[config.mk]
export PLATFORM = asap7
export DESIGN_NAME = seq_detector_param
export DESIGN_NICKNAME = d
export VERILOG_FILES = /design/src/rtl/seq_det_pkg.sv /design/src/rtl/sat_counter.sv /design/src/rtl/seq_detector_param.sv
export SDC_FILE = /design/constraint.sdc
export NUM_CORES = 1
export LEC_CHECK = 0
export BUFFER_PORTS_ARGS = -buffer_cell BUFx2_ASAP7_75t_R
export CAP_MARGIN = 5
export CORE_MARGIN = 0.75
export CORE_UTILIZATION = 59
export CORNER = BC
export CTS_CLUSTER_DIAMETER = 25
export DETAILED_ROUTE_END_ITERATION = 10
export PLACE_DENSITY = 0.84
export REMOVE_ABC_BUFFERS = 1
export SLEW_MARGIN = 15
export SYNTH_ARGS = -nofsm -noshare
export SYNTH_HDL_FRONTEND = slang
export SYNTH_SLANG_ARGS = --single-unit
[constraint.sdc]
# times in ps, capacitances in fF
create_clock -name clk -period 422 [get_ports clk]
set_input_delay 63.3 -clock clk [delete_from_list [all_inputs] [get_ports clk]]
set_output_delay 63.3 -clock clk [all_outputs]
set_load 1 [all_outputs]
[src/rtl/seq_det_pkg.sv]
`default_nettype none
// ============================================================================
//  Module      : seq_det_pkg
//  Description : Shared constants and helpers for the parametrised serial
//                sequence detector: overlap-mode encodings, default
//                pattern/mask, and the fill-counter width helper.
//  Revision    : 1.0 - initial release
// ============================================================================
package seq_det_pkg;

    // Overlap mode encodings
    localparam logic OVL_OFF = 1'b0;
    localparam logic OVL_ON  = 1'b1;

    // Pattern used by the original fixed-pattern detector, and its mask
    localparam logic [3:0] c_def_pat  = 4'b1101;
    localparam logic [3:0] c_def_mask = 4'b1111;

    // Width needed to count 0..pat_w inclusive
    function automatic int fill_width(input int pat_w);
        return $clog2(pat_w + 1);
    endfunction

endpackage
`default_nettype wire

[src/rtl/sat_counter.sv]
`default_nettype none
// ============================================================================
//  Module      : sat_counter
//  Description : W-bit up counter that saturates at all ones. The sat flag is
//                registered alongside the count so it is high exactly while
//                count sits at its maximum.
//  Ports       : clk   - system clock (rising edge)
//                rst   - synchronous active-high reset
//                inc   - increment request for this cycle
//                count - current count
//                sat   - high while count == all ones
//  Revision    : 1.0 - initial release
// ============================================================================
module sat_counter #(
    parameter int W = 8
) (
    input  logic         clk,
    input  logic         rst,
    input  logic         inc,
    output logic [W-1:0] count,
    output logic         sat
);

    logic [W-1:0] r_count;
    logic         r_sat;
    logic [W-1:0] w_count_n;

    // r_sat mirrors (r_count == '1), so it doubles as the hold condition
    always_comb begin
        w_count_n = r_count;
        if (inc && !r_sat) begin
            w_count_n = r_count + 1'b1;
        end
    end

    always_ff @(posedge clk) begin
        if (rst) begin
            r_count <= '0;
            r_sat   <= 1'b0;
        end else begin
            r_count <= w_count_n;
            r_sat   <= (w_count_n == {W{1'b1}});
        end
    end

    assign count = r_count;
    assign sat   = r_sat;

endmodule
`default_nettype wire

[src/rtl/seq_detector_param.sv]
`default_nettype none
// ============================================================================
//  Module      : seq_detector_param
//  Description : Serial sequence detector with a runtime-loadable PAT_W-bit
//                pattern and per-bit don't-care mask. Supports overlapping
//                and non-overlapping detection and a saturating match count.
//  Ports       : clk         - system clock (rising edge)
//                rst         - synchronous active-high reset
//                i           - serial data bit
//                in_valid    - qualifies i
//                pat_load    - load pat_in/mask_in (discards any bit this cycle)
//                pat_in      - new pattern, MSB is the first bit received
//                mask_in     - 1 = compare bit, 0 = don't care
//                overlap     - 1 = overlapping detection, 0 = non-overlapping
//                out         - registered one-cycle match pulse
//                match_count - saturating match count
//                cnt_sat     - high while match_count is all ones
//  Revision    : 1.0 - initial release
// ============================================================================
module seq_detector_param
    import seq_det_pkg::*;
#(
    parameter int               PAT_W       = 4,
    parameter int               CNT_W       = 8,
    parameter logic [PAT_W-1:0] DEFAULT_PAT = PAT_W'(c_def_pat)
) (
    input  logic             clk,
    input  logic             rst,
    input  logic             i,
    input  logic             in_valid,
    input  logic             pat_load,
    input  logic [PAT_W-1:0] pat_in,
    input  logic [PAT_W-1:0] mask_in,
    input  logic             overlap,
    output logic             out,
    output logic [CNT_W-1:0] match_count,
    output logic             cnt_sat
);

    localparam int             FW          = fill_width(PAT_W);
    localparam logic [FW-1:0]  c_fill_full = FW'(PAT_W);

    logic [PAT_W-1:0] r_hist;
    logic [FW-1:0]    r_fill;
    logic [PAT_W-1:0] r_pat;
    logic [PAT_W-1:0] r_mask;
    logic             r_out;

    logic [PAT_W-1:0] w_hist_n;
    logic [FW-1:0]    w_fill_n;
    logic             w_hit;

    // Candidate history/fill if the current bit is accepted
    always_comb begin
        w_hist_n = {r_hist[PAT_W-2:0], i};
        w_fill_n = (r_fill == c_fill_full) ? r_fill : r_fill + 1'b1;
        w_hit    = in_valid && !pat_load && (w_fill_n == c_fill_full) &&
                   (((w_hist_n ^ r_pat) & r_mask) == '0);
    end

    always_ff @(posedge clk) begin
        if (rst) begin
            r_hist <= '0;
            r_fill <= '0;
            r_pat  <= DEFAULT_PAT;
            r_mask <= '1;
            r_out  <= 1'b0;
        end else if (pat_load) begin
            r_pat  <= pat_in;
            r_mask <= mask_in;
            r_hist <= '0;
            r_fill <= '0;
            r_out  <= 1'b0;
        end else if (in_valid) begin
            r_out <= w_hit;
            if (w_hit && (overlap == OVL_OFF)) begin
                // Non-overlapping: the next match needs PAT_W fresh bits
                r_hist <= '0;
                r_fill <= '0;
            end else begin
                // On an overlapping hit w_fill_n is already PAT_W
                r_hist <= w_hist_n;
                r_fill <= w_fill_n;
            end
        end else begin
            r_out <= 1'b0;
        end
    end

    sat_counter #(
        .W (CNT_W)
    ) u_cnt (
        .clk   (clk),
        .rst   (rst),
        .inc   (w_hit),
        .count (match_count),
        .sat   (cnt_sat)
    );

    assign out = r_out;

endmodule
`default_nettype wire

==> Yosys cells after proc, flatten, opt, wreduce, memory -nomap -nowiden <==
Cells that the tools add are included.
W data, S select, Z words.
{ "classes": {"n_eq_ne": 3, "reduce_logical": 10, "mux": 4, "addsub": 2, "bitwise_logic": 4} }
{ "op_table": {"columns": ["cell", "count"], "rows": [
  ["$mux W3", 3],
  ["$add A8 B1 Y8 const B", 1],
  ["$eq A8 B8 Y1 const B", 1],
  ["$mux W8", 1],
  ["$eq A3 B3 Y1 const B", 2],
  ["$logic_and A1 B1 Y1", 5],
  ["$and A4 B4 Y4", 1],
  ["$logic_not A4 Y1", 1],
  ["$xor A4 B4 Y4", 1],
  ["$add A3 B1 Y3 const B", 1],
  ["$reduce_or A3 Y1", 1],
  ["$logic_not A1 Y1", 2],
  ["$not A1 Y1", 2],
  ["$reduce_or A2 Y1", 1]
]} }
{ "totals": {"reg_bits": 24, "wordCells": 30, "input_bits": 14} }

==> Depth between registers and ports, before layout <==
Gate-level depths: netlist of the first run.
{ "logic_depth": {"word_depth": 8, "ltp_mapped": 5, "ltp_nobuf": 5} }

==> Cells and area by module <==
Synthesis of the first run repeated with hierarchy kept, for this count alone.
{ "unflattened": {"hier_cells": 126, "area_unflattened_um2": 16.621} }
{ "by_module_without_submodules": {"columns": ["mod", "seq_area_each_um2", "area_per_inst_um2", "instances", "cells_per_inst"], "rows": [
  ["seq_detector_param", 4.374, 10.643, 1, 80],
  ["sat_counter", 2.624, 5.978, 1, 46]
]} }

==> Worst setup path before layout of the first run <==
OpenSTA, ideal clock, no wires.
{ "synth_timing": {"path_type": "in2reg", "from": "in i", "to": "reg u_cnt.r_count[6] (netlist: u_cnt.count[6])", "arrival_time_ps": 173.0, "path_stages": 5, "slack_ps": 234.0, "cell_sequence": "XOR2x2 > OAI22x1 > AOI211x1 > AND5x1 > AO21x2"} }
{ "synth_via": {"elab_chain_len": 6} }
{ "synth_lines": {"columns": ["element", "line", "text"], "rows": [
  ["start: declaration", "seq_detector_param.sv:29", "input logic i,"],
  ["$xor A4 B4 Y4", "seq_detector_param.sv:58", "(((w_hist_n ^ r_pat) & r_mask) == '0);"],
  ["$and A4 B4 Y4", "seq_detector_param.sv:58", null],
  ["$logic_not A4 Y1", "seq_detector_param.sv:58", null],
  ["$logic_and A1 B1 Y1", "seq_detector_param.sv:57", "w_hit = in_valid && !pat_load && (w_fill_n == c_fill_full) &&"],
  ["$logic_and A1 B1 Y1", "sat_counter.sv:31", "if (inc && !r_sat) begin"],
  ["$mux W8", "sat_counter.sv:31", null],
  ["end signal: assignment", "sat_counter.sv:41", "r_count <= w_count_n;"],
  ["end: declaration", "sat_counter.sv:24", "logic [W-1:0] r_count;"]
]} }
Every way passes these cells.
A chain may end at the register's enable or synchronous reset.

==> Worst setup path after layout of the first run <==
{ "layout_timing": {"from": "in pat_load", "to": "reg u_cnt.r_count[3] (netlist: u_cnt.count[3])"} }
{ "layout_via": {"elab_chain_len": 6} }
{ "layout_lines": {"columns": ["element", "line", "text"], "rows": [
  ["start: declaration", "seq_detector_param.sv:31", "input logic pat_load,"],
  ["$logic_not A1 Y1", "seq_detector_param.sv:57", null],
  ["$logic_and A1 B1 Y1 (3 in series)", "seq_detector_param.sv:57", null],
  ["$logic_and A1 B1 Y1", "sat_counter.sv:31", null],
  ["$mux W8", "sat_counter.sv:31", null]
]} }
Every way passes these cells.

==> results of run 1 <==
[per-stage QoR]
| stage | worst slack, ps | hold WS (ps) | instance area, um^2 |
|---|---|---|---|
| after global routing | 212 | 39.7 | 19.8 |
| after floorplan | 207 | 37.0 | 16.7 |
| final | 219 | 40.2 | 19.8 |
| after detailed placement | 178 | 38.9 | 19.5 |
| after global placement | 183 | 38.8 | 19.5 |
| after CTS | 222 | 39.9 | 19.8 |
[cell families after synthesis]
family	synth area share
xor+xnor	0.0485
flops	0.416
compound gates	0.189
simple gates	0.286
buf+inv	0.0607
[per-layer routing]
| metal | up-vias | track usage | routed length, um |
|---|---|---|---|
| M7 | - | 0 | 0 |
| M6 | 0 | 0 | 0 |
| M5 | 0 | 0.0295 | 11 |
| M4 | 16 | 0.0155 | 21 |
| M3 | 61 | 0.147 | 126 |
| M2 | 617 | 0.169 | 110 |
| M1 | 495 | - | - |
[worst paths after layout]
path	cells past startpoint	start	endpoint	slack (ps)
setup / recovery	6	pat_load	u_cnt.count[3]	219
hold / removal	1	u_cnt.count[1]	u_cnt.count[1]	40
setup reg to reg	5	r_fill[0]	u_cnt.count[3]	243
hold reg to reg	1	u_cnt.count[1]	u_cnt.count[1]	40
[worst max-delay path: stages]
cell	delay, ps
BUFx2	13
INVx1	46
NAND2x1	19
AOI211x1	38
AND5x1	35
AO21x2	13
[sequential cells by signal, summed over array words and instances (netlist names)]
name and cells:
u_cnt.count 8, r_mask 4, r_pat 4, r_fill 3, r_hist 3, out 1
u_cnt.sat 1
[synthesized netlist by cell type (2+ instances only)]
cell type and count:
AO32x1 4, AND2x2 3, BUFx2 2, AND4x1 3, OA211x2 3, AOI211x1 2, OR2x2 9, NAND2x1 10
INVx1 20, OR4x1 2, OR3x1 8, AND3x1 7, AO21x1 12, DFFHQNx1 24, AND5x1 2, AO21x2 2
NOR2x1 4, XNOR2x2 3
[power groups by stage]
stage          sequential (mW)  clock, mW  combinational, mW
6_report                0.0889     0.0390             0.0157
5_1_grt                 0.0892     0.0411             0.0165
4_1_cts                 0.0890     0.0390             0.0157
3_5_place_dp            0.0923          0             0.0157
3_3_place_gp            0.0922          0             0.0154
2_1_floorplan           0.0921          0             0.0109
[layout make-up]
class,count,area (um^2),area share
Multi-Input combinational cell,84,8.81,0.446
Sequential cell,24,7.00,0.354
Timing Repair Buffer,23,1.68,0.0849
Tap cell,38,1.11,0.0561
Inverter,20,0.875,0.0443
Clock buffer,3,0.219,0.0111
Clock inverter,1,0.0729,0.00369
==> metrics.md, run 1 <==
| Metric | Value |
|---|---|
| Status | completed |
| Final net count | 170 |
| Post-synthesis sequential area ratio | 0.416 |
| Global-route wire length before repair | roughly 470 um |
| CTS tree | built |
| Critical Path End Type | flip-flop |
| Worst hold path class | reg2reg |
| Async set or reset register ratio after synthesis | 0 |
| Commonest non-fill, non-tap cells in the layout | BUFx2 (26), DFFHQNx1 (24), INVx1 (20) |
| Final hold vios | 0 |
| Dominant cells by area after synthesis | DFFHQNx1 (42%), AO21x1 (6.2%), INVx1 (5.2%) |
| I/O pin count | 24 |
| CTS H-Tree Depth | 1 |
| Final setup viols | 0 |
| Initial Util | 0.620 |
| Antenna Cells | 0 |
| Share of cells above drive strength 1 | 0.329 |
| Setup tns final | 0 ps |
| Slew HR | 0.681 |
| Die Width | between 6 and 7 um |
| Leakage power | approximately 12 nW |
| Via density | between 6 and 7 |
| Slew @ Worst Pin | 102 ps |
| Total global routing overflow | 0 |
| Worst vdd ir | around 0.0044 V |
| Worst EP required | 451 ps |
| Ys flop type | DFFHQNx1 |
| Routed len/inst | approximately 1.4 um |
| Core region area | approximately 27 um^2 |
| Most common cell after layout, fill and taps aside | BUFx2 |
| Pwr Total | 144 uW |
| Int Power | ~110 uW |
| CP startpoint kind | input pin |
| Yosys Warn Count | 1 |
| Mapped Area | 16.8 um^2 |
| Non-Filler Instances | 193 |
| Synth Register Bits | 24 |
| Maximum clock path buffer count | 2 |
| Gpl congestion | ~0.46 |
| Vias in the first global route | 1209 |
| Synthesis-to-finish area growth | 17.4% |
| Largest net degree at the start of global routing | 18 |
| Pwr/cell area | 7270 nW/um^2 |
| Clk slew on worst S/H paths | just over 30 ps |
| CTS Sinks | 24 |
| Max-slew violations | 0 |
| Sw Ratio | 0.256 |
| CTS Hold Bufs | 0 |
| Core Rows | 19 |
| Cell count after synthesis | between 100 and 150 |
| Arrival @ worst endpoint | ~230 ps |
| Combinational group share of total power | 0.109 |
| Synth area leader | DFFHQNx1 |
| Total wire length | about 270 um |
| Post-CTS Setup Inserts | 0 |
| Synthesized area per cell | 0.129 um^2 |
| Die area | roughly 47 um^2 |
| Detailed Routing Iterations Pass 1 | 4 |
| Fill count | ~140 |
| Switching Power | 36.8 uW |
| Kind of critical path | in2reg |
| Clk_skew | approximately 3.2 ps |
| Utilization after layout | 0.728 |
| RSZ-0062 raised after global routing | false |
| Yosys top cell area share | 0.416 |
| Worst-skew pair later-pin latency | approximately 37 ps |
| GRT Util Overall | 0.0741 |
| ANT nets after route | 0 |
| Seq pwr share | 0.620 |
| Dpl hpwl | 217 um |
| Final worst path period share | 0.481 |
| Post-synth cell types | 28 |
| Iteration-0 DRC Markers | 8 |
| Fmax | 4.93 GHz |
| Crit path max fanout | 17 |
| Post-CTS sizing | 0 |
| Crit path time final | approximately 200 ps |
| Buffers added on ports | 23 |
| Clock share of power | 0.271 |
| Via count | ~1200 |
| CTS buffer count | 3 |
| CTS root buffer | BUFx2 |
| Die Height | just under 7 um |
| DR DRC count | 0 |
| Max_cap viols | 0 |
| Dpl cells | roughly 190 |
Note: power is estimated with default switching activity, not from simulation.
==> run 2: changes to the inputs <==
--- a/config.mk
+++ b/config.mk
@@ -8,11 +8,11 @@
 export BUFFER_PORTS_ARGS = -buffer_cell BUFx2_ASAP7_75t_R
 export CAP_MARGIN = 5
 export CORE_MARGIN = 0.75
-export CORE_UTILIZATION = 59
+export CORE_UTILIZATION = 55
 export CORNER = BC
 export CTS_CLUSTER_DIAMETER = 25
 export DETAILED_ROUTE_END_ITERATION = 10
-export PLACE_DENSITY = 0.84
+export PLACE_DENSITY = 0.79
 export REMOVE_ABC_BUFFERS = 1
 export SLEW_MARGIN = 15
 export SYNTH_ARGS = -nofsm -noshare
==> constraint.sdc (replaced) <==
# times in ps, capacitances in fF
create_clock -name clk -period 211 [get_ports clk]
set_input_delay 31.65 -clock clk [delete_from_list [all_inputs] [get_ports clk]]
set_output_delay 31.65 -clock clk [all_outputs]
set_load 1 [all_outputs]
==> metrics.md, run 2 (synthesized netlist as in run 1, its figures left out) <==
| Metric | Value |
|---|---|
| Final hold vios | 0 (unchanged) |
| Max reg flops | 8 (unchanged) |
| Kind of critical path | reg2reg |
| Maximum clock path buffer count | 2 (unchanged) |
| Share of cells above drive strength 1 | 0.329 (unchanged) |
| M3 wire length | 122 um (-3.2%) |
| Max_cap viols | 0 (unchanged) |
| Fmax | ~5.6 GHz |
| Arrival @ worst endpoint | 206 ps (-25 ps) |
| Via density | 6.00 (-2.6%) |
| Slew @ Worst Pin | 67.1 ps (-35.1 ps) |
| Dpl hpwl | 210 um (-3.2%) |
| Post-CTS sizing | 0 (unchanged) |
| Worst EP required | 239 ps (-212 ps) |
| Final setup viols | 0 (unchanged) |
| CTS Hold Bufs | 0 (unchanged) |
| Seq pwr share | 0.640 (+0.020) |
| GRT Util Overall | 0.0700 (-0.00402) |
| Int Power | 211 uW (+98%) |
| Slew HR | 0.790 (+0.110) |
| Placed inst area | 19.6 um^2 (+0.75%) |
| Placement Setup Slack | 32.7 ps (-146 ps) |
| CTS root buffer | BUFx2 |
| Leakage power | 11.9 nW (+0.14%) |
| Total wire length | 261 um (-3.0%) |
| Design Area, Final | 19.8 um^2 (+0.37%) |
| Total global routing overflow | 0 (unchanged) |
| M3 Track Usage GR | 0.134 (-0.0133) |
| Crit path time final | roughly 180 ps |
| ANT nets after route | 0 (unchanged) |
| I/O pin count | 24 (unchanged) |
| Gpl congestion | 0.474 (+2.4%) |
| Synthesis-to-finish area growth | 17.9% |
| Worst path buffer plus inverter count | 1 (-1) |
| Final net count | 171 (+0.59%) |
| Slowest cell on crit path | DFFHQNx1 |
| Critical Path End Type | flip-flop |
| Clk slew on worst S/H paths | 27 ps (-4 ps) |
| Pwr Total | 278 uW (+93%) |
| Die Width | 7.03 um (+2.8%) |
| Buffers added on ports | 23 (unchanged) |
| Worst hold path class | in2reg |
| Combinational group share of total power | 0.114 (+0.005) |
| Final worst path period share | 0.846 |
| CTS buffer count | 3 (unchanged) |
| Detailed Routing Iterations Pass 1 | 2 (-2) |
| CP startpoint kind | flip-flop |
| Core Rows | 20 (+1) |
| Pwr/cell area | 14000 nW/um^2 (+93%) |
| Via count | 1170 (-1.6%) |
| Fill count | 170 (+19%) |
| Final Worst Setup Slack | 32.5 ps (-187 ps) |
| Die Height | 7.03 um (+2.8%) |
| Switching Power | 66.9 uW (+82%) |
| Antenna Cells | 0 (unchanged) |
| Worst vdd ir | 0.00656 V (+49%) |
| Max-slew violations | 0 (unchanged) |
| DR DRC count | 0 (unchanged) |
| Clk_skew | 2.83 ps (-0.399 ps) |
| CTS H-Tree Depth | 1 (unchanged) |
| Global-route wire length before repair | 462 um (-1.9%) |
| Clock share of power | 0.246 (-0.025) |
| CTS tree | built |
| Initial Util | 0.566 (-0.0541) |
| Layer with the highest usage | M2 |
| Most common cell after layout, fill and taps aside | BUFx2 |
| Commonest non-fill, non-tap cells in the layout | BUFx2 (26), DFFHQNx1 (24), INVx1 (20) |
| M2 Resource Use GR | 0.161 (-0.00769) |
| M4 usage | 0.0221 (+0.00651) |
| Core region area | 29.7 um^2 (+9.6%) |
| Iteration-0 DRC Markers | 30 (+22) |
| Die area | 49.4 um^2 (+5.6%) |
| Setup tns final | 0 ps (unchanged) |
| Crit path cell chain | INVx1, OR3x1, AOI211x1, AND5x1, AO21x2 |
| Vias in the first global route | 1154 (-4.5%) |
| Worst-skew pair later-pin latency | 35 ps (-2 ps) |
| Crit path max fanout | 9 (-8) |
| Post-CTS Setup Inserts | 0 (unchanged) |
| CTS Sinks | 24 (unchanged) |
| Sw Ratio | 0.241 (-0.0156) |
| Routed len/inst | 1.34 um (-4.0%) |
| Status | completed |
| Kind of cell adding the most delay to the critical path | simple AND/OR/NAND/NOR gates |
| Slowest stage delay, CP | 47 ps (about the same) |
| Wl on M2 | 108 um (-1.8%) |
| Routed wire length on M4 | 21 um (unchanged) |
| Largest net degree at the start of global routing | 17 (-1) |
| RSZ-0062 raised after global routing | false |
-- run 2: path summary, 6_finish.rpt --
| kind | startpoint | endpoint | slack [ps] | cells after the start |
|---|---|---|---|---|
| max | r_fill[0] | u_cnt.count[6] | 33 | 5 |
| min | i | r_hist[0] | 11 | 2 |
| max reg2reg | r_fill[0] | u_cnt.count[6] | 33 | 5 |
| min reg2reg | u_cnt.count[1] | u_cnt.count[1] | 39 | 1 |
-- run 2: metal layers --
layer  vias to the layer above  part of all wire
M1                         496                 -
M2                         596              0.41
M3                          62              0.47
M4                          16             0.080
M5                           0             0.034
M6                           0                 0
M7                           -                 0
-- run 2: cell type report --
type,instances,area [um^2],area share
tap,40,1.17,0.0588
sequential,24,7.00,0.353
multi-input combinational,84,8.81,0.444
clock buffer,3,0.219,0.0110
inverter,20,0.875,0.0441
timing repair buffer,24,1.76,0.0890
-- run 2: power by group through the flow --
stage               logic (mW)  clock network, mW  registers, mW
finish                  0.0316             0.0684          0.178
global route            0.0334             0.0752          0.178
CTS                     0.0318             0.0699          0.178
detailed placement      0.0317                  0          0.185
global placement        0.0311                  0          0.185
floorplan               0.0219                  0          0.184
-- run 2: through the flow --
step / hold WS, ps / utilization / std cells
after floorplan: 26.9 / - / 128
after global placement: 38.4 / 0.659 / 192
after detailed placement: 38.8 / 0.659 / 192
after CTS: 10.5 / 0.667 / 195
after global routing: 10.0 / 0.667 / 195
final: 11.1 / 0.667 / 195
==> run 3: changes to the inputs <==
--- a/config.mk
+++ b/config.mk
@@ -5,14 +5,15 @@
 export SDC_FILE = /design/constraint.sdc
 export NUM_CORES = 1
 export LEC_CHECK = 0
+export ABC_AREA = 1
 export BUFFER_PORTS_ARGS = -buffer_cell BUFx2_ASAP7_75t_R
 export CAP_MARGIN = 5
 export CORE_MARGIN = 0.75
-export CORE_UTILIZATION = 55
+export CORE_UTILIZATION = 52
 export CORNER = BC
 export CTS_CLUSTER_DIAMETER = 25
 export DETAILED_ROUTE_END_ITERATION = 10
-export PLACE_DENSITY = 0.79
+export PLACE_DENSITY = 0.77
 export REMOVE_ABC_BUFFERS = 1
 export SLEW_MARGIN = 15
 export SYNTH_ARGS = -nofsm -noshare
==> constraint.sdc (replaced) <==
# times in ps, capacitances in fF
create_clock -name clk -period 150 [get_ports clk]
set_input_delay 22.5 -clock clk [delete_from_list [all_inputs] [get_ports clk]]
set_output_delay 22.5 -clock clk [all_outputs]
set_load 1 [all_outputs]
==> metrics.md, run 3 <==
| Metric | Value |
|---|---|
| Worst EP required | 180 ps (-59 ps) |
| Pwr Total | 471 uW (+70%) |
| Combinational group share of total power | 0.216 (+0.102) |
| Async set or reset register ratio after synthesis | 0 (unchanged) |
| Die area | 64.9 um^2 (+31%) |
| Post-synthesis sequential area ratio | 0.313 (-0.103) |
| Buffers added on ports | 23 (unchanged) |
| CTS H-Tree Depth | 1 (unchanged) |
| Commonest non-fill, non-tap cells in the layout | BUFx3 (42), BUFx2 (33), DFFHQNx1 (22) |
| Final setup viols | 14 (+14) |
| Pwr/cell area | 15900 nW/um^2 (+14%) |
| M3 wire length | 207 um (+70%) |
| Synth Register Bits | 24 (unchanged) |
| CTS buffer count | 3 (unchanged) |
| Dpl cells | 272 (+42%) |
| Utilization after layout | 0.700 (+0.0334) |
| Post-synth cell types | 26 (-7.1%) |
| Leakage power | 20.4 nW (+71%) |
| Most frequent cells after synthesis | DFFHQNx1 (24), INVx1 (20), AOI21x1 (19) |
| Critical Path End Type | flip-flop |
| Routed wire length on M4 | 23 um (+9.5%) |
| Crit path max fanout | 6 (-3) |
| Final worst path period share | 1.40 (+0.556) |
| Vias in the first global route | 1682 (+46%) |
| Slew @ Worst Pin | 48.1 ps (-19.0 ps) |
| Arrival @ worst endpoint | 240 ps (+34 ps) |
| Setup tns final | -701 ps (-701 ps) |
| Via density | 5.50 (-8.3%) |
| Clk slew on worst S/H paths | 35 ps (+7 ps) |
| Max reg flops | 8 (unchanged) |
| Seq pwr share | 0.544 (-0.096) |
| Top-count cell post-synth | DFFHQNx1 |
| Yosys top cell area share | 0.313 (-0.103) |
| CTS Sinks | 24 (unchanged) |
| Int Power | 330 uW (+56%) |
| Synth area leader | DFFHQNx1 |
| Total wire length | 393 um (+51%) |
| Gpl congestion | 0.499 (+5.2%) |
| CTS tree | built |
| Status | complete, but fails checks |
| Final hold vios | 0 (unchanged) |
| GRT Util Overall | 0.0802 (+0.0101) |
| Final Worst Setup Slack | -60.2 ps (-92.8 ps) |
| Clock share of power | 0.240 (-0.006) |
| Fill count | 210 (+24%) |
| Design Area, Final | 29.6 um^2 (+49%) |
| Placed inst area | 27.9 um^2 (+43%) |
| Synthesized area per cell | 0.134 um^2 (+3.3%) |
| Most common cell after layout, fill and taps aside | BUFx3 |
| Switching Power | 142 uW (+110%) |
| Synthesis-to-finish area growth | 32.7% |
| Detailed Routing Iterations Pass 1 | 2 (unchanged) |
| Max-slew violations | 0 (unchanged) |
| Fmax | 4.76 GHz (-15%) |
| ANT nets after route | 0 (unchanged) |
| Worst hold path class | in2reg |
| Yosys Warn Count | 1 (unchanged) |
| CP startpoint kind | flip-flop |
| Initial Util | 0.528 (-0.0381) |
| I/O pin count | 24 (unchanged) |
| Clk_skew | 3.85 ps (+1.02 ps) |
| Hold Worst Slack | 2.37 ps (-8.73 ps) |
| Max_cap viols | 0 (unchanged) |
| Largest net degree at the start of global routing | 17 (unchanged) |
| RSZ-0062 raised after global routing | true |
| Crit path time final | 210 ps (+31.8 ps) |
| Antenna Cells | 0 (unchanged) |
| Sw Ratio | 0.300 (+0.0596) |
| Kind of critical path | reg2reg |
| Die Height | 8.05 um (+15%) |
| Worst vdd ir | 0.00470 V (-28%) |
| Ys flop type | DFFHQNx1 |
| Cell count after synthesis | 167 (+28%) |
| Global-route wire length before repair | 676 um (+46%) |
| Dpl hpwl | 304 um (+45%) |
| Mapped Area | 22.3 um^2 (+33%) |
| DR DRC count | 0 (unchanged) |
| Wl on M2 | 150 um (+39%) |
| Share of cells above drive strength 1 | 0.506 (+0.177) |
| Maximum clock path buffer count | 2 (unchanged) |
| Failing checks | setup timing |
| Via count | 1590 (+36%) |
| Dominant cells by area after synthesis | DFFHQNx1 (31%), AOI21x1 (9.9%), NAND2x1 (7.0%) |
| Total global routing overflow | 0 (unchanged) |
| Core Rows | 24 (+20%) |
| Die Width | 8.05 um (+15%) |
| CTS root buffer | BUFx2 |
| Final net count | 256 (+50%) |
| Slew HR | 0.850 (+0.0595) |
| Worst-skew pair later-pin latency | 38 ps (+3 ps) |
| Iteration-0 DRC Markers | 25 (-17%) |
| Placement Setup Slack | -62.3 ps (-95.0 ps) |
| Routed len/inst | 1.36 um (+1.6%) |
| Non-Filler Instances | 289 (+48%) |
| Core region area | 42.3 um^2 (+42%) |
-- run 3: area by class of cell --
class | count | area (um^2) | area share
inverters | 22 | 1.12 | 0.0379
clock buffers | 3 | 0.219 | 0.00738
clock inverters | 1 | 0.0729 | 0.00246
multi-input cells | 115 | 13.4 | 0.451
well taps | 48 | 1.40 | 0.0472
repair buffers | 76 | 6.44 | 0.217
flip-flops and latches | 24 | 7.03 | 0.237
-- run 3: routing by layer --
layer	track usage	share of wire	vias up
M1	-	-	671
M2	0.163	0.38	837
M3	0.179	0.53	63
M4	0.0202	0.059	19
M5	0.0219	0.028	0
M6	0	0	0
M7	0	0	-
-- run 3: cells by family (layout without fill, tap and decap cells) --
| family | count (synthesis) | in the layout | synth area share |
|---|---|---|---|
| compound gates | 44 | 44 | 0.220 |
| buf+inv | 28 | 102 | 0.0940 |
| simple gates | 60 | 60 | 0.293 |
| flops | 24 | 24 | 0.313 |
| xor+xnor | 11 | 11 | 0.0796 |
-- run 3: power groups by stage --
stage	sequential (mW)	clock, mW	combinational (mW)
finish	0.256	0.113	0.102
global route	0.257	0.120	0.107
CTS	0.256	0.113	0.102
detailed placement	0.265	0	0.0973
global placement	0.265	0	0.0959
floorplan	0.266	0	0.0518
-- run 3: what timing repair did --
item | CTS | global route
endpoints found under the hold margin | 7 | 0
hold buffers | 7 | 0
setup endpoints to repair | 15 | 17
resized for setup | 3 | 8
pin swaps | 5 | 7
setup buffers | 4 | 4
cloned | 0 | 0
-- run 3: worst max-delay path: stages, from the launching register on --
cell and delay (ps):
DFFHQNx2 55, NOR2x1 15, XOR2x2 29, NOR3x1 13, NAND2x2 14, NOR2x2 18, NAND2x1 16, NAND2x1 13
NOR2x2 10, NAND2x2 8, NOR2x2 7
-- run 3: path summary, 6_finish.rpt --
kind	from	end	slack (ps)	cells past startpoint
min	pat_in[1]	r_pat[1]	2	2
max reg2reg	r_fill[0]	u_cnt.sat	-60	10
max	r_fill[0]	u_cnt.sat	-60	10
min reg2reg	u_cnt.count[7]	u_cnt.count[7]	42	1
